<file path="config.mk">
export PLATFORM = ihp-sg13g2
export DESIGN_NAME = rx_burst_gate
export DESIGN_NICKNAME = d
export VERILOG_FILES = /design/src/rtl/rx_burst_gate.sv
export SDC_FILE = /design/constraint.sdc
export NUM_CORES = 1
export LEC_CHECK = 0
export BUFFER_PORTS_ARGS = -buffer_cell sg13g2_buf_2
export CAP_MARGIN = 30
export CORE_MARGIN = 20
export CORE_UTILIZATION = 51
export CTS_BUF_LIST = sg13g2_buf_4 sg13g2_buf_8 sg13g2_buf_16
export DETAILED_ROUTE_END_ITERATION = 8
export GPL_ROUTABILITY_DRIVEN = 0
export PLACE_DENSITY = 0.78
export SKIP_LAST_GASP = 1
export SYNTH_ARGS = -nofsm -noshare
export SYNTH_HDL_FRONTEND = slang
export SYNTH_SLANG_ARGS = --single-unit
export TNS_END_PERCENT = 5
</file>
<file path="constraint.sdc">
create_clock -name clk -period 1.9 [get_ports clk]
set_input_delay 0.19 -clock clk [delete_from_list [all_inputs] [get_ports clk]]
set_output_delay 0.19 -clock clk [all_outputs]
set_load 0.005 [all_outputs]
</file>
<file path="src/rtl/rx_burst_gate.sv">
// Burst gate: forwards I/Q samples only while a signal-detect burst is open, and reports each burst's length.
// Optional pre-trigger delay line enabled by defining RX_BG_PRETRIGGER_EN.
module rx_burst_gate #(
  parameter int unsigned WIDTH     = 16,
  parameter int unsigned CNT_WIDTH = 16,
  parameter int unsigned PRE_DEPTH = 8
) (
  input  logic                        clk,
  input  logic                        rst_n,
  input  logic [7:0]                  RX_BG_ARM,
  input  logic [7:0]                  RX_BG_HANG,
  input  logic [CNT_WIDTH-1:0]        RX_BG_MAXLEN,
  input  logic                        SD_flag,
  input  logic signed [WIDTH-1:0]     I_tdata,
  input  logic signed [WIDTH-1:0]     Q_tdata,
  input  logic                        I_tvalid,
  input  logic                        Q_tvalid,
  output logic signed [WIDTH-1:0]     I_out,
  output logic signed [WIDTH-1:0]     Q_out,
  output logic                        out_tvalid,
  output logic                        burst_active,
  output logic                        burst_start,
  output logic                        burst_end,
  output logic [CNT_WIDTH-1:0]        burst_len,
  output logic                        burst_trunc
);

  localparam logic [2:0] S_IDLE    = 3'd0;
  localparam logic [2:0] S_ARM     = 3'd1;
  localparam logic [2:0] S_ACTIVE  = 3'd2;
  localparam logic [2:0] S_HANG    = 3'd3;
  localparam logic [2:0] S_LOCKOUT = 3'd4;

  if (PRE_DEPTH < 1) begin : g_bad_depth
    $error("PRE_DEPTH must be at least 1");
  end

  logic [2:0]           state, state_nxt;
  logic [7:0]           arm_cnt, arm_cnt_nxt;
  logic [7:0]           hang_cnt, hang_cnt_nxt;
  logic [CNT_WIDTH-1:0] len_cnt, len_nxt;
  logic [7:0]           arm_q, hang_q;
  logic [CNT_WIDTH-1:0] max_q;
  logic                 sample_valid, in_burst, fwd, trunc_hit;
  logic                 enter, close, latch_cfg;
  logic                 close_pend, trunc_pend;
  logic signed [WIDTH-1:0] fwd_i, fwd_q;

  assign sample_valid = I_tvalid & Q_tvalid;
  assign in_burst     = (state == S_ACTIVE) || (state == S_HANG);
  assign fwd          = in_burst && sample_valid && (len_cnt < max_q);
  assign len_nxt      = len_cnt + CNT_WIDTH'(fwd);
  assign trunc_hit    = in_burst && (len_nxt >= max_q);

`ifdef RX_BG_PRETRIGGER_EN
  // Sample history runs in every state so a new burst carries its lead-in.
  logic signed [WIDTH-1:0] dl_i [PRE_DEPTH];
  logic signed [WIDTH-1:0] dl_q [PRE_DEPTH];

  always_ff @(posedge clk or negedge rst_n) begin
    if (!rst_n) begin
      for (int unsigned k = 0; k < PRE_DEPTH; k++) begin
        dl_i[k] <= '0;
        dl_q[k] <= '0;
      end
    end else if (sample_valid) begin
      dl_i[0] <= I_tdata;
      dl_q[0] <= Q_tdata;
      for (int unsigned k = 1; k < PRE_DEPTH; k++) begin
        dl_i[k] <= dl_i[k-1];
        dl_q[k] <= dl_q[k-1];
      end
    end
  end

  assign fwd_i = dl_i[PRE_DEPTH-1];
  assign fwd_q = dl_q[PRE_DEPTH-1];
`else
  assign fwd_i = I_tdata;
  assign fwd_q = Q_tdata;
`endif

  // Next-state logic; truncation has priority over hang expiry and SD changes.
  always_comb begin
    state_nxt    = state;
    arm_cnt_nxt  = arm_cnt;
    hang_cnt_nxt = hang_cnt;
    enter        = 1'b0;
    close        = 1'b0;
    latch_cfg    = 1'b0;
    case (state)
      S_IDLE: begin
        if (SD_flag) begin
          latch_cfg = 1'b1;
          if (RX_BG_ARM <= 8'd1) begin
            state_nxt = S_ACTIVE;
            enter     = 1'b1;
          end else begin
            state_nxt   = S_ARM;
            arm_cnt_nxt = 8'd1;
          end
        end
      end
      S_ARM: begin
        if (!SD_flag) begin
          state_nxt   = S_IDLE;
          arm_cnt_nxt = 8'd0;
        end else if (arm_cnt + 8'd1 >= arm_q) begin
          state_nxt = S_ACTIVE;
          enter     = 1'b1;
        end else begin
          arm_cnt_nxt = arm_cnt + 8'd1;
        end
      end
      S_ACTIVE: begin
        if (trunc_hit) begin
          state_nxt = S_LOCKOUT;
          close     = 1'b1;
        end else if (!SD_flag) begin
          hang_cnt_nxt = 8'd0;
          if (hang_q == 8'd0) begin
            state_nxt = S_IDLE;
            close     = 1'b1;
          end else begin
            state_nxt = S_HANG;
          end
        end
      end
      S_HANG: begin
        if (trunc_hit) begin
          state_nxt = S_LOCKOUT;
          close     = 1'b1;
        end else if (SD_flag) begin
          state_nxt = S_ACTIVE;
        end else if (hang_cnt + 8'd1 >= hang_q) begin
          state_nxt = S_IDLE;
          close     = 1'b1;
        end else begin
          hang_cnt_nxt = hang_cnt + 8'd1;
        end
      end
      S_LOCKOUT: begin
        if (!SD_flag) state_nxt = S_IDLE;
      end
      default: state_nxt = S_IDLE;
    endcase
  end

  always_ff @(posedge clk or negedge rst_n) begin
    if (!rst_n) begin
      state    <= S_IDLE;
      arm_cnt  <= '0;
      hang_cnt <= '0;
    end else begin
      state    <= state_nxt;
      arm_cnt  <= arm_cnt_nxt;
      hang_cnt <= hang_cnt_nxt;
    end
  end

  always_ff @(posedge clk or negedge rst_n) begin
    if (!rst_n) begin
      arm_q   <= '0;
      hang_q  <= '0;
      max_q   <= '0;
      len_cnt <= '0;
    end else begin
      if (latch_cfg) begin
        arm_q  <= RX_BG_ARM;
        hang_q <= RX_BG_HANG;
        max_q  <= RX_BG_MAXLEN;
      end
      if (enter)    len_cnt <= '0;
      else if (fwd) len_cnt <= len_nxt;
    end
  end

  // Burst report trails the close decision by two edges so it lands after the last forwarded sample.
  always_ff @(posedge clk or negedge rst_n) begin
    if (!rst_n) begin
      I_out        <= '0;
      Q_out        <= '0;
      out_tvalid   <= 1'b0;
      burst_active <= 1'b0;
      burst_start  <= 1'b0;
      burst_end    <= 1'b0;
      burst_len    <= '0;
      burst_trunc  <= 1'b0;
      close_pend   <= 1'b0;
      trunc_pend   <= 1'b0;
    end else begin
      out_tvalid   <= fwd;
      if (fwd) begin
        I_out <= fwd_i;
        Q_out <= fwd_q;
      end
      burst_active <= (state_nxt == S_ACTIVE) || (state_nxt == S_HANG);
      burst_start  <= enter;
      close_pend   <= close;
      trunc_pend   <= close & trunc_hit;
      burst_end    <= close_pend;
      if (close_pend) begin
        burst_len   <= len_cnt;
        burst_trunc <= trunc_pend;
      end
    end
  end

endmodule

</file>
==> reports/qor.csv, run 1 <==
stage;metric;value;unit
run_status;outcome;complete, but fails checks;
run_status;failing checks;max-fanout violations, negative setup slack;
synth;Synth area leader;dfrbpq_1;
global_routing;number of global-route vias before repair;6237;
timing;worst-case clock skew;0.0288;ns
drt;Via-to-Cell Ratio;6.18;
clock_network;clock latency on the worst-skew pair;0.38;ns
synth;syn nets;738;
final_layout;# diodes;0;
drt;WL/cell;27.7;um
clock_network;CTS Buffer Depth;3;
drt;DR iter-0 viols;440;
floorplan;core area;22600;um2
setup_path;Slowest-stage cell, CP;a221oi_1;
drt;Routed Antenna Nets;0;
timing;final hold violation count;0;
synth;top post-synthesis cells by area;dfrbpq_1, mux2_1, o21ai_1;
place;Cell Area, Placed;13700;um2
floorplan;# Taps;0;
timing;max-fanout violation count;1;
synth;Mapped Area;12000;um2
place;# port buffers;121;
pwr;Leak;546;nW
floorplan;Initial Util;53.2;%
floorplan;die area;37400;um2
clock_network;htree depth;5;
final_layout;fin area;16200;um2
synth;area share of and/or/nand/nor cells after synthesis;18.5;%
synth;post-synthesis sequential area ratio;49.4;%
setup_path;CP delay by family, top;compound AO/OA/AOI/OAI gates;
global_routing;first-pass GRT wire length;42.1;mm
global_routing;largest net degree at the start of global routing;17;
synth;Mapped Avg Cell Area;17.9;um2
clock_network;Root Driver;buf_8;
timing;Final WS setup;-0.263;ns
place;Post-DP HPWL;20.0;mm
pwr;VDD IR max;0.0177;V
timing;slew margin rel.;84.4;%
pwr;Power Density;671;nW/um2
global_routing;grt total ovfl;0;
timing;RSZ-0062 raised after global routing;true;
setup_path;startpoint types;flop;
global_routing;GRT Total Usage;9.79;%
final_layout;share of cells above drive strength 1;20.6;%
synth;FF+latch count, synth;121;
synth;Synthesis Warnings;1;
setup_path;crit-path max FO;7;
floorplan;I/O pins;122;
synth;mux share of post-synthesis cell area;11.4;%
setup_path;Worst Path Arrival;2.41;ns
pwr;Power Total;10.9;mW
setup_path;worst path required time;2.15;ns
synth;post-synthesis xor/xnor area fraction;1.57;%
drt;drt first pass iters;4;
min_path;min-delay worst type;in -> reg;
floorplan;Core Rows;39;
drt;DR DRC count;0;
timing;# setup viols final;45;
timing;fmax;462;MHz
setup_path;worst path cell trace;xor2_1 -> nor2_2 -> a221oi_1 -> nor2_1 -> a21oi_2 -> nand2_2 -> inv_8 -> buf_8 -> nand3_1 -> a221oi_1 -> nand3b_1 -> a21oi_2 -> buf_1 -> buf_1 -> nor2_1 -> a21o_1;
synth;Yosys top cell area share;49.4;%
setup_path;CP endpoint kind;flop;
synth;most instantiated cells after synthesis;dfrbpq_1, mux2_1, o21ai_1;
clock_network;Num Clock Sinks;121;
synth;synth unique cells;39;
timing;Slew Limit Fails;0;
floorplan;Die W;193;um
setup_path;worst path bufs/invs;4;
timing;measured slew at the worst slew-check pin;0.392;ns
global_routing;initial antenna violation count;0;
clock_network;clock-pin slew of the registers on the worst-case setup and hold paths;0.02;ns
timing;fin crit share;114;%
job;Max Cap Viol;0;
drt;total number of vias;6359;
clock_network;clock buffers created by TritonCTS;49;
synth;main combinational cell family by area after synthesis;simple AND/OR/NAND/NOR gates;
synth;compound-cell area share of the yosys netlist;11.8;%
final_layout;area added between synthesis and finish;34.9;%
final_layout;FILL cells;955;
synth;most common cell in the netlist;dfrbpq_1;
floorplan;die height;193;um
setup_path;critical setup path kind;reg -> reg;
drt;final WL;28.5;mm
synth;Synth Flop Type;dfrbpq_1;
final_layout;number of nets in the layout;1093;
synth;Synth Instances;669;
setup_path;worst stage delay on the critical path;0.22;ns
timing;fin crit period;2.16;ns
clock_network;CTS tree;done;
-- routing by layer --
layer,vias to the layer above,track usage (%),wire [um]
Metal5,-,0,1
Metal4,2,0.265,1280
Metal2,2940,25.6,15300
Metal1,3179,-,-
Metal3,238,14.6,11900
-- cell type report --
cell class	count	area, um2	area share, %
Clock buffer	49	1500	9.29
Clock inverter	7	38.1	0.235
Inverter	37	214	1.32
Multi-Input combinational cell	462	5220	32.2
Sequential cell	121	5930	36.7
Timing Repair Buffer	353	3280	20.2
-- path summary, 6_finish.rpt --
check / start / end / slack, ns / cells past startpoint
worst max-delay path: max_q[11] / state[0] / -0.26 / 16
worst min-delay path: RX_BG_ARM[0] / arm_q[0] / 0.02 / 2
worst max register to register: max_q[11] / state[0] / -0.26 / 16
worst min register to register: trunc_pend / burst_trunc / 0.30 / 1
max in group asynchronous: rst_n / hang_q[7] / 1.27 / 3
min in group asynchronous: rst_n / burst_len[1] / 0.22 / 2
-- kinds of logic (layout without fill, tap and decap cells) --
group                  Yosys count  in the layout
buffers and inverters           86            446
multiplexers                    75             75
AO/OA/AOI/OAI                  135            135
XOR/XNOR                        13             13
flip-flops                     121            121
AND/OR/NAND/NOR                239            239
-- power by group --
group	internal (mW)	total, mW	switching (mW)
Sequential	4.42	4.77	0.345
Combinational	1.32	2.58	1.26
Clock	2.50	3.51	1.01
-- per-stage QoR --
stage | hold WS (ns) | cells | setup slack (ns) | util, % | setup TNS (ns)
finish | 0.0190 | 1029 | -0.263 | 71.7 | -4.97
global route | -0.00116 | 1029 | -0.468 | 71.7 | -13.15
CTS | 0.000212 | 1004 | -0.161 | 69.8 | -2.68
detailed placement | 0.294 | 904 | -0.293 | 60.5 | -4.38
global placement | 0.297 | 904 | -0.174 | 60.5 | -2.16
floorplan | 0.191 | 669 | -0.0810 | - | -0.684
-- state kept, by name, indices dropped and copies added (netlist names) --
signal	cells
burst_trunc	1
out_tvalid	1
arm_q	8
len_cnt	16
burst_end	1
burst_start	1
state	3
hang_cnt	8
burst_len	16
hang_q	8
arm_cnt	8
I_out	16
trunc_pend	1
Q_out	16
close_pend	1
max_q	16
-- layout by cell type, fill, tap and decap left out, types with 19 or more instances in the layout --
cell type,instances
dfrbpq_1,118
o21ai_1,65
buf_8,38
nand3_1,30
a21o_1,19
mux2_1,74
dlygate4sd3_1,42
buf_1,173
nand2_1,43
nor2_1,32
inv_1,43
a21oi_1,22
buf_2,131
nand2b_1,23
a221oi_1,19
-- timing repair --
action,CTS,global route
gates resized for setup,14,7
hold buffers,20,22
setup buffers,24,11
setup endpoints to repair,29,68
pin swaps,21,18
endpoints found under the hold margin,20,22
(Power assumes the default switching activity.)
==> inputs of run 2 (changes only) <==
--- a/config.mk
+++ b/config.mk
@@ -5,7 +5,7 @@
 export SDC_FILE = /design/constraint.sdc
 export NUM_CORES = 1
 export LEC_CHECK = 0
-export BUFFER_PORTS_ARGS = -buffer_cell sg13g2_buf_2
+export BUFFER_PORTS_ARGS = -buffer_cell sg13g2_buf_4
 export CAP_MARGIN = 30
 export CORE_MARGIN = 20
 export CORE_UTILIZATION = 51
==> constraint.sdc (replaced) <==
create_clock -name clk -period 1.8 [get_ports clk]
set_input_delay 0.18 -clock clk [delete_from_list [all_inputs] [get_ports clk]]
set_output_delay 0.18 -clock clk [all_outputs]
set_load 0.005 [all_outputs]
==> reports/qor.csv, run 2 (synthesis gave the netlist of run 1 again) <==
stage;metric;value;unit;change
run_status;outcome;complete, but fails checks;;unchanged
run_status;failing checks;max-fanout violations, negative setup slack;;unchanged
timing;# setup viols final;64;;was 45
clock_network;clock latency on the worst-skew pair;0.37;ns;was 0.38 ns
final_layout;share of cells above drive strength 1;21.3;%;was 20.6%
min_path;Worst Hold Launch;Q_tdata[13];;was RX_BG_ARM[0]
drt;drt first pass iters;5;;was 4
setup_path;Slowest-stage cell, CP;a221oi_1;;unchanged
pwr;internal power;8.82;mW;was 8.24 mW
drt;total number of vias;6363;;was 6359
timing;Final WS setup;-0.456;ns;was -0.263 ns
setup_path;CP delay by family, top;compound AO/OA/AOI/OAI gates;;unchanged
timing;fin crit share;125;%;was 114%
min_path;Worst Hold End;Q_out[13];;was arm_q[0]
final_layout;fin area;16800;um2;was 16200 um2
drt;DR iter-0 viols;307;;was 440
timing;max-fanout violation count;1;;unchanged
pwr;Power Density;688;nW/um2;was 671 nW/um2
timing;RSZ-0062 raised after global routing;true;;unchanged
setup_path;R2R Setup Slk;-0.46;ns;was -0.26 ns
drt;final WL;28.6;mm;was 28.5 mm
floorplan;core area;22600;um2;unchanged
setup_path;worst flop-to-flop path endpoint;hang_cnt[5];;was state[0]
floorplan;I/O pins;122;;unchanged
global_routing;largest net degree at the start of global routing;17;;unchanged
setup_path;worst r2r src;len_cnt[9];;was max_q[11]
timing;fin crit period;2.26;ns;was 2.16 ns
place;Cell Area, Placed;14500;um2;was 13700 um2
setup_path;worst path bufs/invs;2;;was 4
final_layout;commonest non-fill, non-tap cell in the layout;buf_1;;unchanged
setup_path;worst path required time;2.01;ns;was 2.15 ns
global_routing;grt total ovfl;0;;unchanged
setup_path;critical setup path kind;reg -> reg;;unchanged
floorplan;die area;37400;um2;unchanged
global_routing;first-pass GRT wire length;43.5;mm;was 42.1 mm
global_routing;number of global-route vias before repair;6223;;was 6237
min_path;worst hold stages;2;;unchanged
timing;final hold violation count;0;;unchanged
pwr;Reg power frac;43.4;%;was 43.9%
setup_path;CP endpoint kind;flop;;unchanged
min_path;min-delay worst type;in -> reg;;unchanged
timing;slew margin rel.;84.4;%;about the same
pwr;Psw;2.77;mW;was 2.62 mW
clock_network;Num Clock Sinks;121;;unchanged
drt;DR DRC count;0;;unchanged
drt;Via-to-Cell Ratio;6.18;;about the same
setup_path;worst path cell trace;nand2b_1 -> a21o_1 -> a221oi_1 -> nor2_2 -> a21oi_2 -> nand2_2 -> inv_8 -> buf_8 -> mux2_1 -> a221oi_1 -> nand3b_1 -> a21oi_2 -> or3_2 -> o21ai_1;;was xor2_1 -> nor2_2 -> a221oi_1 -> nor2_1 -> a21oi_2 -> nand2_2 -> inv_8 -> buf_8 -> nand3_1 -> a221oi_1 -> nand3b_1 -> a21oi_2 -> buf_1 -> buf_1 -> nor2_1 -> a21o_1
job;Max Cap Viol;0;;unchanged
clock_network;htree depth;5;;unchanged
pwr;Clk pwr share;32.2;%;was 32.3%
clock_network;CTS Buffer Depth;3;;unchanged
floorplan;Die W;193;um;unchanged
setup_path;Worst Path Arrival;2.47;ns;was 2.41 ns
final_layout;commonest cells after routing, fill and taps aside;buf_1, buf_4, dfrbpq_1, mux2_1, o21ai_1;;was buf_1, buf_2, dfrbpq_1, mux2_1, o21ai_1
timing;measured slew at the worst slew-check pin;0.392;ns;about the same
setup_path;worst stage delay on the critical path;0.26;ns;was 0.22 ns
pwr;VDD IR max;0.0143;V;was 0.0177 V
clock_network;clock buffers created by TritonCTS;49;;unchanged
timing;Slew Limit Fails;0;;unchanged
clock_network;Root Driver;buf_8;;unchanged
pwr;Switching Share;23.9;%;was 24.1%
floorplan;die height;193;um;unchanged
final_layout;number of nets in the layout;1093;;unchanged
drt;Routed Antenna Nets;0;;unchanged
clock_network;CTS tree;done;;unchanged
global_routing;initial antenna violation count;0;;unchanged
floorplan;Initial Util;53.2;%;unchanged
floorplan;Core Rows;39;;unchanged
pwr;Power Total;11.6;mW;was 10.9 mW
timing;fmax;443;MHz;was 462 MHz
timing;Sum Neg Setup Slack;-16.06;ns;was -4.97 ns
setup_path;startpoint types;flop;;unchanged
place;# port buffers;121;;unchanged
place;Post-DP HPWL;20.5;mm;was 20.0 mm
final_layout;# diodes;0;;unchanged
setup_path;worst r2r path cells;14;;was 16
timing;Hold WS;0.0149;ns;was 0.0190 ns
clock_network;clock-pin slew of the registers on the worst-case setup and hold paths;0.03;ns;was 0.02 ns
setup_path;crit-path max FO;8;;was 7
global_routing;GRT Total Usage;10.1;%;was 9.79%
pwr;Leak;531;nW;was 546 nW
timing;worst-case clock skew;0.0126;ns;was 0.0288 ns
floorplan;# Taps;0;;unchanged
pwr;combinational share of power;24.4;%;was 23.8%
drt;WL/cell;27.8;um;was 27.7 um
final_layout;area added between synthesis and finish;40.3;%;was 34.9%
-- run 2: how the worst max path moves through the flow --
| stage | startpoint | end | slack, ns | depth (start not counted) |
|---|---|---|---|---|
| detailed placement | max_q[14] | hang_cnt[4] | -0.41 | 16 |
| floorplan | len_cnt[0] | hang_cnt[2] | -0.18 | 15 |
| CTS | len_cnt[9] | hang_cnt[4] | -0.27 | 16 |
| finish | len_cnt[9] | hang_cnt[5] | -0.46 | 14 |
| global placement | max_q[14] | hang_cnt[1] | -0.27 | 16 |
| global route | len_cnt[11] | hang_cnt[5] | -0.52 | 14 |
-- run 2: worst register-to-register path, stage delays in order (launching register included) --
cell and delay (ns):
dfrbpq_2 0.19, nand2b_1 0.10, a21o_1 0.12, a221oi_1 0.26, nor2_2 0.11, a21oi_2 0.10, nand2_2 0.11, inv_8 0.06
buf_8 0.08, mux2_1 0.17, a221oi_1 0.15, nand3b_1 0.13, a21oi_2 0.15, or3_2 0.26, o21ai_1 0.13
-- run 2: what timing repair did --
action,CTS,global route
hold endpoints to repair,26,5
hold buffers,26,5
endpoints found under the setup margin,64,67
setup buffers,5,14
cloned,0,0
gates resized for setup,12,14
pin swaps,12,19
-- run 2: power groups by stage --
| stage | Sequential, mW | Combinational [mW] | Clock, mW |
|---|---|---|---|
| 2_1_floorplan | 4.95 | 1.59 | 0 |
| 3_3_place_gp | 4.99 | 2.55 | 0 |
| 3_5_place_dp | 5.02 | 2.64 | 0 |
| 4_1_cts | 5.01 | 2.74 | 3.73 |
| 5_1_grt | 5.08 | 3.09 | 3.89 |
| 6_report | 5.03 | 2.83 | 3.73 |
-- run 2: per-layer routing --
metal | vias up | wire length (um) | track usage, % | part of all wire [%]
Metal1 | 3177 | - | - | -
Metal2 | 2930 | 15100 | 26.3 | 53
Metal3 | 256 | 12100 | 15.0 | 42
Metal4 | 0 | 1430 | 0.457 | 5.0
Metal5 | - | 0 | 0 | 0
-- run 2: layout make-up --
cell class,instances,area (um2)
clock buffer,49,1500
clock inverter,7,38.1
fill,871,5730
inverter,37,214
multi-input combinational,462,5230
sequential,121,5930
timing repair buffer,353,3910
-- run 2: per-stage QoR --
stage / util (%) / std cells / worst slack (ns)
global placement: 64.3 / 923 / -0.272
detailed placement: 64.3 / 923 / -0.408
finish: 74.6 / 1029 / -0.456
global route: 74.6 / 1029 / -0.522
floorplan: - / 669 / -0.181
CTS: 73.4 / 1010 / -0.270
